$ cat config.mk
export PLATFORM = asap7
export DESIGN_NAME = booth_mul_scheduler
export DESIGN_NICKNAME = d
export VERILOG_FILES = /design/src/rtl/mul_sched_pkg.sv /design/src/rtl/booth_step_dp.sv /design/src/rtl/booth_mul_scheduler.sv
export SDC_FILE = /design/constraint.sdc
export NUM_CORES = 1
export LEC_CHECK = 0
export ABC_AREA = 1
export BUFFER_PORTS_ARGS = -buffer_cell BUFx2_ASAP7_75t_R
export CORE_MARGIN = 3
export CORE_UTILIZATION = 55
export CORNER = TC
export DETAILED_ROUTE_END_ITERATION = 8
export GPL_ROUTABILITY_DRIVEN = 0
export PLACE_DENSITY = 0.78
export RECOVER_POWER = 25
export SLEW_MARGIN = 20
export SYNTH_ARGS = -nofsm -noshare
export SYNTH_HDL_FRONTEND = slang
export SYNTH_HIERARCHICAL = 1
export SYNTH_MINIMUM_KEEP_SIZE = 0
export SYNTH_SLANG_ARGS = --single-unit
$ cat constraint.sdc
# times in ps, capacitances in fF
create_clock -name i_clk -period 1075 [get_ports i_clk]
set_clock_uncertainty 20 [all_clocks]
set_input_delay 215 -clock i_clk [delete_from_list [all_inputs] [get_ports i_clk]]
set_output_delay 215 -clock i_clk [all_outputs]
set_load 0.5 [all_outputs]
$ cat src/rtl/mul_sched_pkg.sv
// Shared types, constants and round-robin helper for the Booth multiplier scheduler.
package mul_sched_pkg;

    typedef enum logic [1:0] {
        IDLE = 2'd0,
        RUN  = 2'd1,
        DONE = 2'd2
    } state_t;

    localparam int BOOTH_ITER = 33;
    localparam int Q_W        = 33;
    localparam int M_W        = 9;

    // Returns the first asserted request at or after ptr, wrapping within n clients.
    function automatic logic [2:0] rr_next(input logic [7:0] req,
                                           input logic [2:0] ptr,
                                           input int unsigned n);
        logic [2:0] win;
        logic       found;
        logic [3:0] idx;
        win   = '0;
        found = 1'b0;
        for (int i = 0; i < 8; i++) begin
            idx = {1'b0, ptr} + 4'(i);
            if (idx >= 4'(n))
                idx = idx - 4'(n);
            if (!found && (i < int'(n)) && req[idx[2:0]]) begin
                win   = idx[2:0];
                found = 1'b1;
            end
        end
        return win;
    endfunction

endpackage

$ cat src/rtl/booth_step_dp.sv
// One radix-2 Booth iteration: conditional add/subtract of M, then arithmetic shift of {A,Q,Q_1}.
module booth_step_dp
    import mul_sched_pkg::*;
(
    input  logic [Q_W-1:0] i_a,
    input  logic [Q_W-1:0] i_q,
    input  logic           i_q1,
    input  logic [Q_W-1:0] i_m,
    output logic [Q_W-1:0] o_a,
    output logic [Q_W-1:0] o_q,
    output logic           o_q1
);

    logic [Q_W-1:0] w_sum;

    always_comb begin
        w_sum = i_a;
        case ({i_q[0], i_q1})
            2'b01:   w_sum = i_a + i_m;
            2'b10:   w_sum = i_a + ~i_m + 33'd1;
            default: w_sum = i_a;
        endcase
    end

    assign o_a  = {w_sum[Q_W-1], w_sum[Q_W-1:1]};
    assign o_q  = {w_sum[0], i_q[Q_W-1:1]};
    assign o_q1 = i_q[0];

endmodule

$ cat src/rtl/booth_mul_scheduler.sv
// Round-robin arbiter and start/busy/done sequencer wrapped around a shared Booth multiplier step.
module booth_mul_scheduler
    import mul_sched_pkg::*;
#(
    parameter int NUM_REQ = 4,
    parameter int ID_W    = 2,
    parameter int PROD_W  = 42
) (
    input  logic                  i_clk,
    input  logic                  i_rst,
    input  logic [NUM_REQ-1:0]    i_req,
    input  logic [NUM_REQ*32-1:0] i_q_in,
    input  logic [NUM_REQ*9-1:0]  i_m_in,
    input  logic [NUM_REQ-1:0]    i_sam,
    input  logic                  i_flush,
    output logic [NUM_REQ-1:0]    o_grant,
    output logic                  o_busy,
    output logic                  o_done,
    output logic [ID_W-1:0]       o_done_id,
    output logic [PROD_W-1:0]     o_product
);

    state_t              r_state;
    state_t              w_next_state;
    logic [NUM_REQ-1:0]  r_grant;
    logic                r_done;
    logic [ID_W-1:0]     r_done_id;
    logic [PROD_W-1:0]   r_product;
    logic [ID_W-1:0]     r_ptr;
    logic [ID_W-1:0]     r_winner;
    logic [Q_W-1:0]      r_a;
    logic [Q_W-1:0]      r_q;
    logic                r_q1;
    logic [Q_W-1:0]      r_m;
    logic [5:0]          r_count;

    logic [ID_W-1:0]     w_pick;
    logic [31:0]         w_q_sel;
    logic [M_W-1:0]      w_m_sel;
    logic                w_sam_sel;
    logic [Q_W-1:0]      w_a_nxt;
    logic [Q_W-1:0]      w_q_nxt;
    logic                w_q1_nxt;

    assign w_pick    = ID_W'(rr_next(8'(i_req), 3'(r_ptr), NUM_REQ));
    assign w_q_sel   = i_q_in[32*w_pick +: 32];
    assign w_m_sel   = i_m_in[9*w_pick +: 9];
    assign w_sam_sel = i_sam[w_pick];

    booth_step_dp u_step (
        .i_a  (r_a),
        .i_q  (r_q),
        .i_q1 (r_q1),
        .i_m  (r_m),
        .o_a  (w_a_nxt),
        .o_q  (w_q_nxt),
        .o_q1 (w_q1_nxt)
    );

    always_ff @(posedge i_clk or posedge i_rst) begin
        if (i_rst)
            r_state <= IDLE;
        else
            r_state <= w_next_state;
    end

    // A pending request always beats flush in IDLE; flush only aborts RUN/DONE.
    always_comb begin
        w_next_state = r_state;
        case (r_state)
            IDLE: if (|i_req) w_next_state = RUN;
            RUN: begin
                if (i_flush)
                    w_next_state = IDLE;
                else if (r_count == 6'd1)
                    w_next_state = DONE;
            end
            DONE:    w_next_state = IDLE;
            default: w_next_state = IDLE;
        endcase
    end

    always_ff @(posedge i_clk or posedge i_rst) begin
        if (i_rst) begin
            r_grant   <= '0;
            r_done    <= 1'b0;
            r_done_id <= '0;
            r_product <= '0;
            r_ptr     <= '0;
            r_winner  <= '0;
            r_a       <= '0;
            r_q       <= '0;
            r_q1      <= 1'b0;
            r_m       <= '0;
            r_count   <= '0;
        end else begin
            r_done <= 1'b0;
            case (r_state)
                IDLE: begin
                    if (|i_req) begin
                        r_grant  <= NUM_REQ'(1) << w_pick;
                        r_winner <= w_pick;
                        r_ptr    <= (w_pick == ID_W'(NUM_REQ - 1)) ? '0 : w_pick + 1'b1;
                        r_q      <= {w_sam_sel & w_q_sel[31], w_q_sel};
                        r_m      <= {{(Q_W - M_W){w_m_sel[M_W-1]}}, w_m_sel};
                        r_a      <= '0;
                        r_q1     <= 1'b0;
                        r_count  <= 6'(BOOTH_ITER);
                    end
                end
                RUN: begin
                    if (i_flush) begin
                        r_grant <= '0;
                    end else begin
                        r_a     <= w_a_nxt;
                        r_q     <= w_q_nxt;
                        r_q1    <= w_q1_nxt;
                        r_count <= r_count - 6'd1;
                    end
                end
                DONE: begin
                    r_grant <= '0;
                    if (!i_flush) begin
                        r_done    <= 1'b1;
                        r_done_id <= r_winner;
                        r_product <= PROD_W'({r_a, r_q});
                    end
                end
                default: r_grant <= '0;
            endcase
        end
    end

    assign o_grant   = r_grant;
    assign o_busy    = (r_state != IDLE);
    assign o_done    = r_done;
    assign o_done_id = r_done_id;
    assign o_product = r_product;

endmodule

==> impl_metrics.yaml, run 1 <==
outcome:
  outcome: "complete, but fails checks"
  violations: "slew limit"
grt:
  use_m2_pct: 20.5
  overflow: 0
  grt_max_degree: 116
  track_usage_pct: 9.74
  grt_use_m4_pct: 5.33
  grt.m3_usage_pct: 18.7
  grt_pass1_vias: 16100
  busiest_layer: "M2"
  grt_pass1_wl_um: 8740
critical_path:
  startpoint: "r_ptr[0]"
  r2r_start: "r_ptr[0]"
  start_kind: "register"
  timing.rr.end: "r_q[0]"
  crit_top_cell: "OAI21x1"
  cp_top_family: "buffers and inverters"
  crit_buf_inv: 5
  crit_fanout: 72
  path_cells: "INVx2 -> NAND2x1 -> AOI21x1 -> NOR2x1 -> INVx1 -> OAI21x1 -> BUFx3 -> OAI21x1 -> BUFx10 -> BUFx24 -> NAND2x1 -> AOI21x1 -> AOI211x1 -> OAI21x1"
  cpMaxStageDelayCell: "DFFASRHQNx1"
  path_depth: 14
  cp.arrival_ps: 742
  path_class: "reg -> reg"
  r2r_slack_ps: 392
  worst_path_largest_cell_delay_ps: 121
  worstSetupEndpoint: "r_q[0]"
  worstPathRequired_ps: 1134
  r2r_cells: 14
  endpoint_kind: "register"
synthesis:
  synth_common_cells: "339 x INVx1, 284 x NAND2x1, 237 x OAI21x1"
  synth_flop_cell: "DFFASRHQNx1"
  synth-adder-area-share_pct: 0.294
  yosysTopAreaCellShare_pct: 22.7
  ys_warn_count: 33
  synth_most_common_cell: "INVx1"
  ys_types: 39
  synth_compound_area_share_pct: 31.6
  synth-xor-area-share_pct: 5.76
  ys_async_sr_fraction_pct: 100
  syn_inst: 2009
  yosys-top-cells-area: "DFFASRHQNx1 23%, OAI21x1 12%, NAND2x1 11%"
  yosys.area.top_type: "DFFASRHQNx1"
  post_synth.cell_area_avg_um2: 0.114
  ys_seq_area_share_pct: 22.7
  synthSimpleGateAreaFrac_pct: 28.5
  synth_seq_cells: 137
  synth.cell_area_um2: 228
  synth_comb_area_leader: "compound AO/OA/AOI/OAI gates"
timing:
  min_period_ps: 683
  period_share_pct: 63.5
  hold_violations: 0
  drv_slew: 40
  whs_ps: 39.7
  relSlewSlack_pct: -10.4
  fin_tns_setup_ps: 0
  fmax_mhz: 1460
  worst_pin_slew_ps: 353
  setup_viol: 0
  rsz0062_at_grt: "false"
floorplan:
  dieWidth_um: 26.4
  num_io_pins: 225
  die_area_um2: 696
  rows: 74
  initial_utilization_pct: 56.3
  coreArea_um2: 406
  die_height_um: 26.4
power_and_ir_drop:
  switching_power_mw: 1.14
  peakVddDrop_uv: 4260
  powerDensity_nw_per_um2: 8060
  switching_share_pct: 56.3
  power.total_mw: 2.03
  p_seq_share_pct: 12.6
  clockPowerShare_pct: 7.7
  p_leak_nw: 183
  internal_power_uw: 888
  p_comb_share_pct: 79.7
routing:
  num_vias: 17500
  drcViolationCount: 0
  avgRoutedWirePerCell_um: 2.36
  ant_nets: 0
  dr.pass1.iters: 4
  drt_iter0_markers: 470
  wirelength_um: 5750
  viasPerCell: 7.17
worst_hold_path:
  min_path_cells: 1
  hold_path_class: "reg -> reg"
cells_and_area:
  drive_gt1_share_pct: 22.1
  fin_util_pct: 62.2
  antennaDiodeCount: 0
  areaGrowthSynthToFinish_pct: 10.4
  fin_nets: 2456
  postLayoutCellArea_um2: 252
clock_tree:
  clk_pin_slew_worst_paths_ps: 15
  cts_buffers: 17
  cts.htree.levels: 4
  hold_buffers: 0
  clockBufferDepth: 2
  clock_sinks: 137
  cts_resized: 0
  cts-root-buf: "BUFx4"
  cts_tree: "built"
  clk_latency_ps: 89
  cts_setup_buffers: 0
place:
  portBuffers: 224
  placed_area_um2: 246
  dpl.hpwl_um: 4720
flow_run:
  maxCapViolCount: 0
## sequential cells by signal, indices dropped and copies added, names as in the netlist, 4 cells and up
| signal | cells |
|---|---|
| o_grant | 4 |
| o_product | 42 |
| r_a | 33 |
| r_count | 6 |
| r_m | 9 |
| r_q | 33 |
## cells by family (layout without fill, tap and decap cells)
kind of cell,Yosys count,after routing
compound gates,622,622
fa+ha+maj,4,4
simple gates,693,693
other cells,1,137
flops,137,137
xor+xnor,82,82
buf+inv,470,617
## power by group through the flow
stage	Clock [mW]	Sequential, mW	Combinational, mW
after global routing	0.164	0.258	1.69
after global placement	0	0.258	1.58
after floorplan	0	0.252	1.49
after detailed placement	0	0.258	1.60
after CTS	0.158	0.255	1.60
final	0.157	0.255	1.62
## through the flow
| stage | std cells | setup slack (ps) |
|---|---|---|
| 3_5_place_dp | 2406 | 366 |
| 4_1_cts | 2438 | 423 |
| 3_3_place_gp | 2406 | 374 |
| 5_1_grt | 2440 | 369 |
| 2_1_floorplan | 2145 | 252 |
| 6_report | 2440 | 392 |
## placed cells by master (no fill, tap or decap), types with 17 or more instances in the layout
cell / n
NOR2x1: 219
AO22x1: 37
AO21x1: 83
BUFx2: 226
XOR2x2: 51
AND2x2: 81
NAND2x1: 284
BUFx10: 20
AOI21x1: 196
NAND3x1: 36
NAND2x2: 17
OAI21x1: 237
INVx1: 336
TIEHIx1: 137
OA21x2: 26
DFFASRHQNx1: 137
AOI211x1: 25
XNOR2x2: 30
AND3x1: 24
## layer usage
| metal | vias up | wire [um] | share of wire [%] |
|---|---|---|---|
| M7 | - | 0 | 0 |
| M6 | 0 | 0 | 0 |
| M5 | 2 | 274 | 4.8 |
| M4 | 183 | 953 | 17 |
| M3 | 1168 | 2680 | 47 |
| M2 | 9386 | 1840 | 32 |
| M1 | 6757 | - | - |
## final cells by class
cell class,instances,area [um^2]
fill,2210,153
clock buffer,22,4.33
clock inverter,10,1.20
inverter,346,15.3
tap,148,4.32
sequential,137,51.9
tie,137,5.99
multi-input combinational,1401,151
timing repair buffer,239,18.2
## worst min path at each step
stage,startpoint,to
floorplan,r_count[0],r_count[0]
global placement,r_winner[0],r_winner[0]
detailed placement,r_count[0],r_count[0]
CTS,r_count[0],r_count[0]
global route,r_count[0],r_count[0]
finish,r_count[0],r_count[0]
No activity file was read; power rests on OpenSTA's default activity.
==> run 2, diff against run 1 <==
- CORE_UTILIZATION: 55 -> 54
- PLACE_DENSITY: 0.78 -> 0.8
- clock period: 1075 -> 590 ps (I/O delays scaled with it)
==> run 2 against run 1 <==
Against the previous run: the run still ends with slew limit unresolved; non-clock buffer count up 10; final cell count up 0.49%; critical path depth shrank 2; setup slack got worse by 330 ps; sequential share of layout area fell by 0.19 points; core utilization down 0.91 points; combinational power increased by 84%; clock power up 80%; worst hold slack worse by 11 ps; die area grew 1.4%; first-iteration DRC count is 38% lower; maximum frequency increased by 31%; largest cell class unchanged; largest power group unchanged.
==> impl_metrics.yaml, run 2 (same netlist as run 1, synthesis figures left out) <==
outcome:
  violations: "slew limit"
  outcome: "complete, but fails checks"
routing:
  drt_iter0_markers: 293
  num_vias: 17600
  ant_nets: 0
  wirelength_um: 5810
  dr.pass1.iters: 4
  drcViolationCount: 0
  avgRoutedWirePerCell_um: 2.37
  viasPerCell: 7.19
floorplan:
  die_area_um2: 706
  die_height_um: 26.6
  num_io_pins: 225
  dieWidth_um: 26.6
  rows: 75
  initial_utilization_pct: 55.0
  coreArea_um2: 416
grt:
  overflow: 0
  grt_max_degree: 116
  track_usage_pct: 9.75
  grt_pass1_vias: 16300
  grt_pass1_wl_um: 8780
critical_path:
  endpoint_kind: "register"
  crit_buf_inv: 3
  path_cells: "BUFx3 -> NAND2x1 -> AOI21x1 -> NOR2x1 -> INVx1 -> OAI21x1 -> OAI21x1 -> BUFx24 -> NAND2x1 -> OAI21x1 -> OAI21x1 -> NAND2x1"
  r2r_cells: 12
  timing.rr.end: "r_q[3]"
  cp.arrival_ps: 588
  r2r_slack_ps: 67
  worstPathRequired_ps: 655
  start_kind: "register"
  cpMaxStageDelayCell: "NAND2x1"
  path_class: "reg -> reg"
  crit_fanout: 115
  worst_path_largest_cell_delay_ps: 74
  crit_top_cell: "OAI21x1"
  r2r_start: "r_ptr[0]"
  cp_top_family: "simple AND/OR/NAND/NOR gates"
timing:
  relSlewSlack_pct: -40.0
  worst_pin_slew_ps: 448
  drv_slew: 140
  setup_viol: 0
  fin_tns_setup_ps: 0
  period_share_pct: 88.6
  min_period_ps: 523
  hold_violations: 0
  fmax_mhz: 1910
  rsz0062_at_grt: "false"
power_and_ir_drop:
  power.total_mw: 3.72
  powerDensity_nw_per_um2: 14600
  peakVddDrop_uv: 8060
  p_leak_nw: 185
clock_tree:
  clk_latency_ps: 95
  cts-root-buf: "BUFx4"
  cts_tree: "built"
  cts_buffers: 17
  clk_pin_slew_worst_paths_ps: 18
  cts.htree.levels: 4
  cts_setup_buffers: 0
  hold_buffers: 0
  clock_sinks: 137
  clockBufferDepth: 2
  cts_resized: 0
cells_and_area:
  final_common_cell: "INVx1"
  drive_gt1_share_pct: 22.5
  largest_register_ffs: 42
  areaGrowthSynthToFinish_pct: 11.5
  final_cell_mix: "336 x INVx1, 284 x NAND2x1, 237 x OAI21x1, 225 x BUFx2, 219 x NOR2x1"
  n_fill_cell: 2228
  fin_nets: 2466
  antennaDiodeCount: 0
worst_hold_path:
  hold_end: "r_m[2]"
  min_path_cells: 3
  hold_path_class: "in -> reg"
  min_from: "i_m_in[11]"
place:
  dpl.hpwl_um: 4760
  portBuffers: 224
flow_run:
  maxCapViolCount: 0
-- run 2: cell count changes in the layout (fill, tap and decap cells not counted), moves of 3 or more --
cell          change
BUFx3             +6
BUFx6f            +5
CKINVDCx5p33      +3
BUFx10            -3
-- run 2: layout make-up --
type / instances / area [um^2] / share of cell area, %
Multi-Input combinational cell: 1401 / 151 / 59.3
Sequential cell: 137 / 51.9 / 20.4
Timing Repair Buffer: 249 / 19.4 / 7.61
Inverter: 346 / 15.3 / 6.01
Tie cell: 137 / 5.99 / 2.35
Tap cell: 150 / 4.37 / 1.72
Clock buffer: 17 / 3.37 / 1.32
Clock inverter: 15 / 3.25 / 1.28
-- run 2: power by group --
part | switching [mW] | internal [mW] | total (mW)
combinational | 1.91 | 1.07 | 2.98
sequential | 0.0485 | 0.412 | 0.460
clock | 0.144 | 0.138 | 0.282
-- run 2: through the flow --
stage | setup slack (ps) | hold WS (ps) | cell area (um^2) | std cells | util (%)
final | 67.0 | 28.2 | 255 | 2452 | 61.3
after global routing | 58.9 | 24.9 | 255 | 2452 | 61.3
after CTS | 99.4 | 27.9 | 255 | 2452 | 61.3
after detailed placement | 85.8 | 41.8 | 248 | 2420 | 59.7
after global placement | 94.2 | 39.9 | 248 | 2420 | 59.7
after floorplan | 52.2 | 37.7 | 234 | 2145 | -
-- run 2: worst max path at each step --
stage	slack, ps	startpoint	endpoint	depth (start not counted)
floorplan	52	r_m[8]	r_a[32]	14
global placement	94	i_req[0]	r_q[8]	11
detailed placement	86	i_req[1]	r_q[1]	13
CTS	99	r_m[8]	r_a[25]	16
global route	59	r_ptr[0]	r_q[1]	12
finish	67	r_ptr[0]	r_q[3]	12
-- run 2: layer usage --
metal | wire length (um) | share of wire (%) | global-route usage, % | vias up
M1 | - | - | - | 6777
M2 | 1830 | 31 | 20.0 | 9500
M3 | 2680 | 46 | 18.7 | 1159
M4 | 986 | 17 | 5.79 | 198
M5 | 315 | 5.4 | 3.38 | 6
M6 | 0 | 0 | 0 | 0
M7 | 0 | 0 | 0 | -
-- run 2: worst min-delay path, delay by kind of cell --
family | cells | cell delay, ps
buffers and inverters | 1 | 16
AOI/OAI and AO/OA | 2 | 21
==> run 3, diff against run 2 <==
- ABC_AREA: 1 -> not set
- CORE_UTILIZATION: 54 -> 53
- PLACE_DENSITY: 0.8 -> 0.79
==> run 3 against run 2 <==
Against the previous run: maximum frequency fell by 1.0%; the run ends with capacitance limit, slew limit unresolved; first-iteration DRC count rose by 95%; routed wire length fell by 7.8%; critical path depth did not move; sequential share of layout area rose by 3.9 points; combinational power fell by 31%; sequential cell count did not move; core utilization fell by 0.84 points; worst hold slack improved by 9.3 ps; power fell by 25%.
==> impl_metrics.yaml, run 3 <==
synthesis:
  synth_common_cells: "208 x INVx1, 148 x OA21x2, 139 x AO21x1"
  synth_seq_cells: 137
  ys_async_sr_fraction_pct: 100
  syn_inst: 1558
  synth_flop_cell: "DFFASRHQNx1"
  post_synth.cell_area_avg_um2: 0.123
  ys_seq_area_share_pct: 27.2
  ys_types: 47
  yosys.area.top_type: "DFFASRHQNx1"
  ys_warn_count: 33
  yosysTopAreaCellShare_pct: 27.2
  synth_most_common_cell: "INVx1"
  yosys-top-cells-area: "DFFASRHQNx1 27%, OA21x2 7.9%, AO21x1 6.4%"
  synth.cell_area_um2: 191
grt:
  grt.m3_usage_pct: 18.8
  busiest_layer: "M2"
  use_m2_pct: 20.5
  grt_use_m4_pct: 5.56
  track_usage_pct: 9.83
  grt_max_degree: 87
  grt_pass1_vias: 14000
  grt_pass1_wl_um: 7810
  overflow: 0
place:
  dpl.hpwl_um: 4150
  dp_cells: 1931
  portBuffers: 224
  placed_area_um2: 208
  dp_slack_ps: 77.2
critical_path:
  path_class: "reg -> reg"
  cp.arrival_ps: 573
  r2r_cells: 12
  crit_fanout: 51
  start_kind: "register"
  worstPathRequired_ps: 635
  endpoint_kind: "register"
timing:
  worst_pin_slew_ps: 769
  rsz0062_at_grt: "false"
  fin_tns_setup_ps: 0
  setup_ws_ps: 61.6
  period_share_pct: 89.6
  min_period_ps: 528
  setup_viol: 0
  hold_violations: 0
  drv_slew: 87
  relSlewSlack_pct: -140
  fmax_mhz: 1890
routing:
  dr.pass1.iters: 6
  ant_nets: 0
  num_vias: 16100
  drt_iter0_markers: 570
  viasPerCell: 8.19
  drcViolationCount: 0
  wirelength_um: 5360
  avgRoutedWirePerCell_um: 2.73
clock_tree:
  cts_tree: "built"
  cts.htree.levels: 4
  hold_buffers: 0
  cts-root-buf: "BUFx4"
  clockBufferDepth: 2
  cts_buffers: 17
  clk_pin_slew_worst_paths_ps: 16
  cts_resized: 0
  clock_sinks: 137
  clk_latency_ps: 88
  cts_setup_buffers: 0
power_and_ir_drop:
  powerDensity_nw_per_um2: 13200
  peakVddDrop_uv: 3960
  power.total_mw: 2.81
  p_leak_nw: 165
floorplan:
  dieWidth_um: 25.0
  initial_utilization_pct: 54.1
  coreArea_um2: 353
  die_area_um2: 624
  rows: 69
  die_height_um: 25.0
  num_io_pins: 225
flow_run:
  maxCapViolCount: 1
cells_and_area:
  postLayoutCellArea_um2: 213
  final_cell_mix: "226 x BUFx2, 207 x INVx1, 148 x OA21x2, 139 x AO21x1"
  n_fill_cell: 1906
  antennaDiodeCount: 0
  largest_register_ffs: 42
  fin_nets: 1989
  drive_gt1_share_pct: 46.0
  stdcell_count: 1963
  final_common_cell: "BUFx2"
  areaGrowthSynthToFinish_pct: 11.7
outcome:
  violations: "capacitance limit, slew limit"
  outcome: "complete, but fails checks"
worst_hold_path:
  hold_path_class: "reg -> reg"
  min_path_cells: 1
-- run 3: power breakdown --
| group | internal (mW) | switching [mW] |
|---|---|---|
| Sequential | 0.408 | 0.0632 |
| Clock | 0.151 | 0.123 |
| Combinational | 0.998 | 1.06 |
| Total | 1.56 | 1.25 |
-- run 3: logic make-up (layout without fill, tap and decap cells) --
logic type / count (synthesis) / count (layout) / synth area share (%)
AO/OA/AOI/OAI: 568 / 568 / 34.3
XOR/XNOR: 72 / 72 / 6.07
adder cells (fa/ha/maj): 76 / 76 / 5.30
buffers and inverters: 355 / 486 / 10.8
flip-flops: 137 / 137 / 27.2
other: 1 / 137 / 0.0229
AND/OR/NAND/NOR: 349 / 349 / 16.3
-- run 3: worst max-delay path, stage by stage (launching register included) --
cell         delay [ps]
DFFASRHQNx1          64
INVx3                66
BUFx3                58
XNOR2x2              54
NOR2x1               20
AND2x2               25
AND2x2               25
INVx1                 9
OR4x1                36
OA211x2              41
OA211x2              34
OAI22x1              17
AO21x1               23
-- run 3: layout make-up --
cell class	instances	area, um^2	area share (%)
Multi-Input combinational cell	1065	118	55.5
Sequential cell	137	51.9	24.3
Timing Repair Buffer	244	18.3	8.58
Inverter	210	9.24	4.33
Tie cell	137	5.99	2.81
Clock buffer	22	4.10	1.92
Tap cell	138	4.02	1.89
Clock inverter	10	1.41	0.663
-- run 3: per-layer routing --
metal	share of wire (%)	wire, um
M7	0	0
M6	0.093	5
M5	5.7	308
M4	17	930
M3	45	2440
M2	31	1680
-- run 3: worst paths after layout --
path	end	start	slack, ps
min in group asynchronous	r_a[21]	i_rst	218
worst min-delay path	r_m[1]	r_m[1]	37
worst max-delay path	r_a[32]	r_m[8]	62
max in group asynchronous	r_a[15]	i_rst	83
worst max register to register	r_a[32]	r_m[8]	62
worst min register to register	r_m[1]	r_m[1]	37
-- run 3: stage by stage --
stage / hold slack, ps / util, %
2_1_floorplan: 36.0 / -
3_3_place_gp: 37.8 / 58.9
3_5_place_dp: 38.4 / 58.9
4_1_cts: 37.9 / 60.5
5_1_grt: 40.1 / 60.4
6_report: 37.5 / 60.4
